### src/rtl/spi_crc_arbiter.sv
// Round-robin arbiter that lets N_REQ requesters share one SPI link with CRC-checked frames.
// Define SPI_CRC_RETRY_EN to retransmit a byte up to MAX_RETRY times after a CRC error.
module spi_crc_arbiter #(
    parameter int N_REQ     = 4,
    parameter int MAX_RETRY = 3,
    parameter int TIMEOUT   = 1023,
    localparam int GW       = $clog2(N_REQ)
) (
    input  logic               clk,
    input  logic               rst,
    input  logic [N_REQ-1:0]   req,
    input  logic [8*N_REQ-1:0] din_flat,
    output logic [N_REQ-1:0]   ack,
    output logic [N_REQ-1:0]   nack,
    output logic [GW-1:0]      grant_id,
    output logic               busy,
    output logic               newd,
    output logic [7:0]         dout,
    input  logic               done_sending,
    input  logic               done_receiving,
    input  logic               err
);

    localparam int TW = $clog2(TIMEOUT + 1);

    typedef enum logic [2:0] {
        IDLE,
        ARB,
        LAUNCH,
        WAIT_TX,
        WAIT_RX,
        CHECK,
        DONE
    } state_t;

    state_t          state;
    state_t          state_nxt;
    logic [GW-1:0]   rr_ptr;
    logic [GW-1:0]   arb_idx;
    logic            arb_found;
    logic [TW-1:0]   tcnt;
    logic            timed_out;
    logic            err_q;

    function automatic logic [GW-1:0] wrap_idx(input logic [GW-1:0] base, input int off);
        int s;
        s = (int'(base) + off) % N_REQ;
        return s[GW-1:0];
    endfunction

    // Scan downwards so the candidate closest to rr_ptr is the one left standing.
    always_comb begin
        arb_found = 1'b0;
        arb_idx   = '0;
        for (int i = N_REQ - 1; i >= 0; i--) begin
            if (req[wrap_idx(rr_ptr, i)]) begin
                arb_found = 1'b1;
                arb_idx   = wrap_idx(rr_ptr, i);
            end
        end
    end

    assign timed_out = (tcnt == TW'(TIMEOUT));

`ifdef SPI_CRC_RETRY_EN
    localparam int RW = (MAX_RETRY > 0) ? $clog2(MAX_RETRY + 1) : 1;

    logic [RW-1:0] retry_cnt;
    logic          can_retry;

    assign can_retry = (retry_cnt < RW'(MAX_RETRY));

    always_ff @(posedge clk or negedge rst) begin
        if (!rst) begin
            retry_cnt <= '0;
        end else if (state == ARB) begin
            retry_cnt <= '0;
        end else if (state == CHECK && err_q && can_retry) begin
            retry_cnt <= retry_cnt + RW'(1);
        end
    end
`else
    logic unused_max_retry;
    assign unused_max_retry = (MAX_RETRY != 0);
`endif

    always_ff @(posedge clk or negedge rst) begin
        if (!rst) begin
            state <= IDLE;
        end else begin
            state <= state_nxt;
        end
    end

    always_comb begin
        state_nxt = state;
        newd      = 1'b0;
        ack       = '0;
        nack      = '0;
        busy      = (state != IDLE);
        case (state)
            IDLE: begin
                if (|req) state_nxt = ARB;
            end
            ARB: begin
                // Request withdrawn between IDLE sample and arbitration: nothing to launch.
                state_nxt = arb_found ? LAUNCH : IDLE;
            end
            LAUNCH: begin
                newd      = 1'b1;
                state_nxt = WAIT_TX;
            end
            WAIT_TX: begin
                if (timed_out) begin
                    nack[grant_id] = 1'b1;
                    state_nxt      = DONE;
                end else if (done_sending) begin
                    state_nxt = WAIT_RX;
                end
            end
            WAIT_RX: begin
                if (timed_out) begin
                    nack[grant_id] = 1'b1;
                    state_nxt      = DONE;
                end else if (done_receiving) begin
                    state_nxt = CHECK;
                end
            end
            CHECK: begin
                if (!err_q) begin
                    ack[grant_id] = 1'b1;
                    state_nxt     = DONE;
`ifdef SPI_CRC_RETRY_EN
                end else if (can_retry) begin
                    state_nxt = LAUNCH;
`endif
                end else begin
                    nack[grant_id] = 1'b1;
                    state_nxt      = DONE;
                end
            end
            DONE: begin
                state_nxt = IDLE;
            end
            default: begin
                state_nxt = IDLE;
            end
        endcase
    end

    // Grant, byte and pointer are latched only in ARB so they hold for the whole transfer.
    always_ff @(posedge clk or negedge rst) begin
        if (!rst) begin
            grant_id <= '0;
            dout     <= '0;
            rr_ptr   <= '0;
            tcnt     <= '0;
            err_q    <= 1'b0;
        end else begin
            if (state == ARB && arb_found) begin
                grant_id <= arb_idx;
                dout     <= din_flat[{arb_idx, 3'b000} +: 8];
                rr_ptr   <= wrap_idx(arb_idx, 1);
            end
            if (state == LAUNCH) begin
                tcnt <= '0;
            end else if (state == WAIT_TX || state == WAIT_RX) begin
                tcnt <= tcnt + TW'(1);
            end
            if (state == WAIT_RX && done_receiving) begin
                err_q <= err;
            end
        end
    end

endmodule

### config.mk
export PLATFORM = ihp-sg13g2
export DESIGN_NAME = spi_crc_arbiter
export DESIGN_NICKNAME = d
export VERILOG_FILES = /design/src/rtl/spi_crc_arbiter.sv
export SDC_FILE = /design/constraint.sdc
export NUM_CORES = 1
export LEC_CHECK = 0
export ABC_AREA = 1
export ABC_CLOCK_PERIOD_IN_PS = 4340
export BUFFER_PORTS_ARGS = -buffer_cell sg13g2_buf_2
export CORE_ASPECT_RATIO = 2
export CORE_MARGIN = 25
export CORE_UTILIZATION = 40
export DETAILED_ROUTE_END_ITERATION = 12
export HOLD_SLACK_MARGIN = 0.03
export PLACE_DENSITY = 0.75
export SKIP_CTS_REPAIR_TIMING = 1
export SLEW_MARGIN = 20
export SYNTH_ARGS = -nofsm -noshare
export SYNTH_HDL_FRONTEND = slang
export SYNTH_SLANG_ARGS = --single-unit
### constraint.sdc
create_clock -name clk -period 4.34 [get_ports clk]
set_clock_uncertainty 0.1 [all_clocks]
set_input_delay 1.302 -clock clk [delete_from_list [all_inputs] [get_ports clk]]
set_output_delay 1.302 -clock clk [all_outputs]
set_load 0.01 [all_outputs]
==> metrics.md <==
| Metric | Value |
|---|---|
| R2R setup slack | 2340 ps |
| Synthesized area per cell | 13.7 um2 |
| LEAKAGE | 0.265 uW |
| Clock slew at reported path FFs | 50 ps |
| Final HPWL DP | 6130 um |
| WL/cell | 22.4 um |
| Iter 0 DRT Violations | 84 |
| Total grt overflow | 0 |
| Metal4 Wirelength | 131 um |
| H-tree Lvls | 2 |
| Core area | 7900 um2 |
| Max-slew violation count | 0 |
| Initial Util | 0.416 |
| Relative slew slack | 0.878 |
| CP Class | reg -> out |
| Max-cap violations | 0 |
| CP max FO | 6 |
| Tap cells | 0 |
| TritonCTS Buffers | 5 |
| Cell variety after synth | 27 |
| Final setup violating endpoints | 0 |
| Final Hold Fails | 0 |
| Final Hold Slack | 193 ps |
| 1st-pass router iterations | 4 |
| Vias per cell | 5.37 |
| Max-fanout violation count | 0 |
| F_max | 0.337 GHz |
| Fin Setup TNS | 0 ps |
| Initial antenna violation count | 0 |
| Crit share post-route | 0.683 |
| Top Ports | 61 |
| Die ar. | 20300 um2 |
| Antenna violation net count after detailed routing | 0 |
| Number of synthesized register bits | 26 |
| Clock Tree Buf Depth | 2 |
| Area grow syn2layout | 18.2% |
| WP data required | 2940 ps |
| Root Buffer | buf_4 |
| Number of diodes | 0 |
| Largest net degree at the start of global routing | 9 |
| Seq/Total Area, Yosys | 0.387 |
| Synth warn | 1 |
| RSZ-0062 raised after global routing | no |
| Power Density | 285 nW/um2 |
| DRC | 0 |
| Cells after Synth | 240 |
| Num rows | 33 |
| CP Capture Type | output pin |
| Worst-Skew Late Latency | 190 ps |
| DRT Wirelength | 7010 um |
| Syn_nets | 281 |
| Routed vias | 1680 |
| Chip height | 178 um |
| Slew @ Worst Pin | 305 ps |
| I/O Buffers | 60 |
| Hold Crit Class | reg -> reg |
| Final Util | 0.492 |
| CTS tree | built |
| Layout cell share with drive strength beyond 1 | 0.351 |
| Status | completed |
| Metal3 WL post-DR | 2600 um |
| NumNets Final | 354 |
| Peak VDD IR | 4040 uV |
| Metal2 wire length | 4280 um |
| Number of global-route vias before repair | 1721 |
| Time the worst path needs with I/O delays and setup | 2960 ps |
| CTS Sinks | 26 |
| Overall routing resource usage | 0.0501 |
| First-pass GRT wire length | 11000 um |
| Netlist Area Pre-Place | 3290 um2 |
| Routability cong. | 0.539 |
| CP arrival | 1560 ps |
| CP Launch Type | flop |
| Die width | 114 um |
registers in the layout, indices dropped and copies added (netlist names):
| name | count |
|---|---|
| dout | 8 |
| err_q | 1 |
| state | 3 |
| rr_ptr | 2 |
| grant_id | 2 |
| tcnt | 10 |
cell usage after synthesis:
| master | instances | area, um2 |
|---|---|---|
| a21o_1 | 1 | 12.7 |
| a21oi_1 | 13 | 118 |
| a21oi_2 | 1 | 14.5 |
| buf_1 | 1 | 7.26 |
| buf_16 | 1 | 45.4 |
| buf_8 | 2 | 47.2 |
| dfrbpq_1 | 26 | 1270 |
| inv_1 | 27 | 147 |
| inv_4 | 1 | 10.9 |
| inv_8 | 1 | 18.1 |
| mux2_1 | 1 | 18.1 |
| nand2_1 | 32 | 232 |
| nand2_2 | 13 | 142 |
| nand2b_1 | 10 | 90.7 |
| nand2b_2 | 19 | 276 |
| nand3_1 | 31 | 281 |
| nand3b_1 | 1 | 12.7 |
| nand4_1 | 2 | 21.8 |
| nor2_1 | 21 | 152 |
| nor2_2 | 8 | 87.1 |
| nor2b_1 | 1 | 9.07 |
| nor3_1 | 12 | 109 |
| nor3_2 | 2 | 32.7 |
| o21ai_1 | 10 | 90.7 |
| or3_1 | 1 | 12.7 |
| xnor2_1 | 1 | 14.5 |
| xor2_1 | 1 | 14.5 |
final cells by class:
class                           instances  area [um2]
Inverter                               29         176
Multi-Input combinational cell        181        1740
Timing Repair Buffer                   70         617
Fill cell                             501        4010
Clock inverter                          2        10.9
Sequential cell                        26        1270
Clock buffer                            5        72.6
critical path, stage by stage (launching register included):
cell	delay, ps
dfrbpq_1	210
nand2_1	90
nor2_2	90
nand2_2	70
nor2_2	70
nand2_1	70
nor2_1	110
nand2_2	70
nor2_2	70
nand2_2	100
nor2_1	80
a21oi_1	90
nor3_1	120
buf_2	120
power by group:
group          internal, uW  total, uW  switching, uW
clock                  44.0       94.1           49.9
sequential              452        492           40.2
combinational           195        524            328
cells in the final DEF, fill, tap and decap left out:
cell / n
a21oi_1: 13
nand2b_2: 19
nand2_1: 32
nand4_1: 2
or3_1: 1
a21oi_2: 1
buf_4: 5
a21o_1: 1
buf_2: 60
inv_8: 1
nand3b_1: 1
nand3_1: 31
nand2_2: 13
dfrbpq_1: 26
xnor2_1: 1
inv_4: 1
mux2_1: 1
nor2_1: 21
nand2b_1: 10
nor2b_1: 1
o21ai_1: 10
buf_1: 10
inv_1: 29
nor3_2: 2
nor2_2: 8
nor3_1: 12
xor2_1: 1
worst paths after layout:
path,startpoint,to,cells after the start
min in group asynchronous,rst,tcnt[3],1
max reg2reg,rr_ptr[0],dout[1],12
min reg2reg,tcnt[5],tcnt[5],2
min,tcnt[5],tcnt[5],2
max in group asynchronous,rst,dout[6],3
max,tcnt[1],nack[3],13
metal layers:
layer | up-vias | share of wire | global-route usage
Metal1 | 941 | - | -
Metal2 | 705 | 0.61 | 0.142
Metal3 | 34 | 0.37 | 0.0666
Metal4 | 0 | 0.019 | 0
Metal5 | - | 0 | 0
per-stage QoR:
| step | cells | total power [uW] | cell area [um2] | setup slack (ps) |
|---|---|---|---|---|
| 2_1_floorplan | 240 | 918 | 3290 | 1840 |
| 3_5_place_dp | 306 | 1030 | 3810 | 1480 |
| 6_report | 313 | 1110 | 3890 | 1380 |
| 3_3_place_gp | 306 | 1010 | 3810 | 1550 |
| 5_1_grt | 313 | 1200 | 3890 | 1150 |
| 4_1_cts | 313 | 1120 | 3890 | 1360 |
logic make-up (layout without fill, tap and decap cells):
family                 Yosys count  count (layout)  share of synthesized area
flip-flops                      26              26                      0.387
AND/OR/NAND/NOR                153             153                      0.443
buffers and inverters           33             106                     0.0838
multiplexers                     1               1                    0.00551
XOR/XNOR                         2               2                    0.00882
AO/OA/AOI/OAI                   25              25                     0.0717
Note: power is estimated with default switching activity, not from simulation.
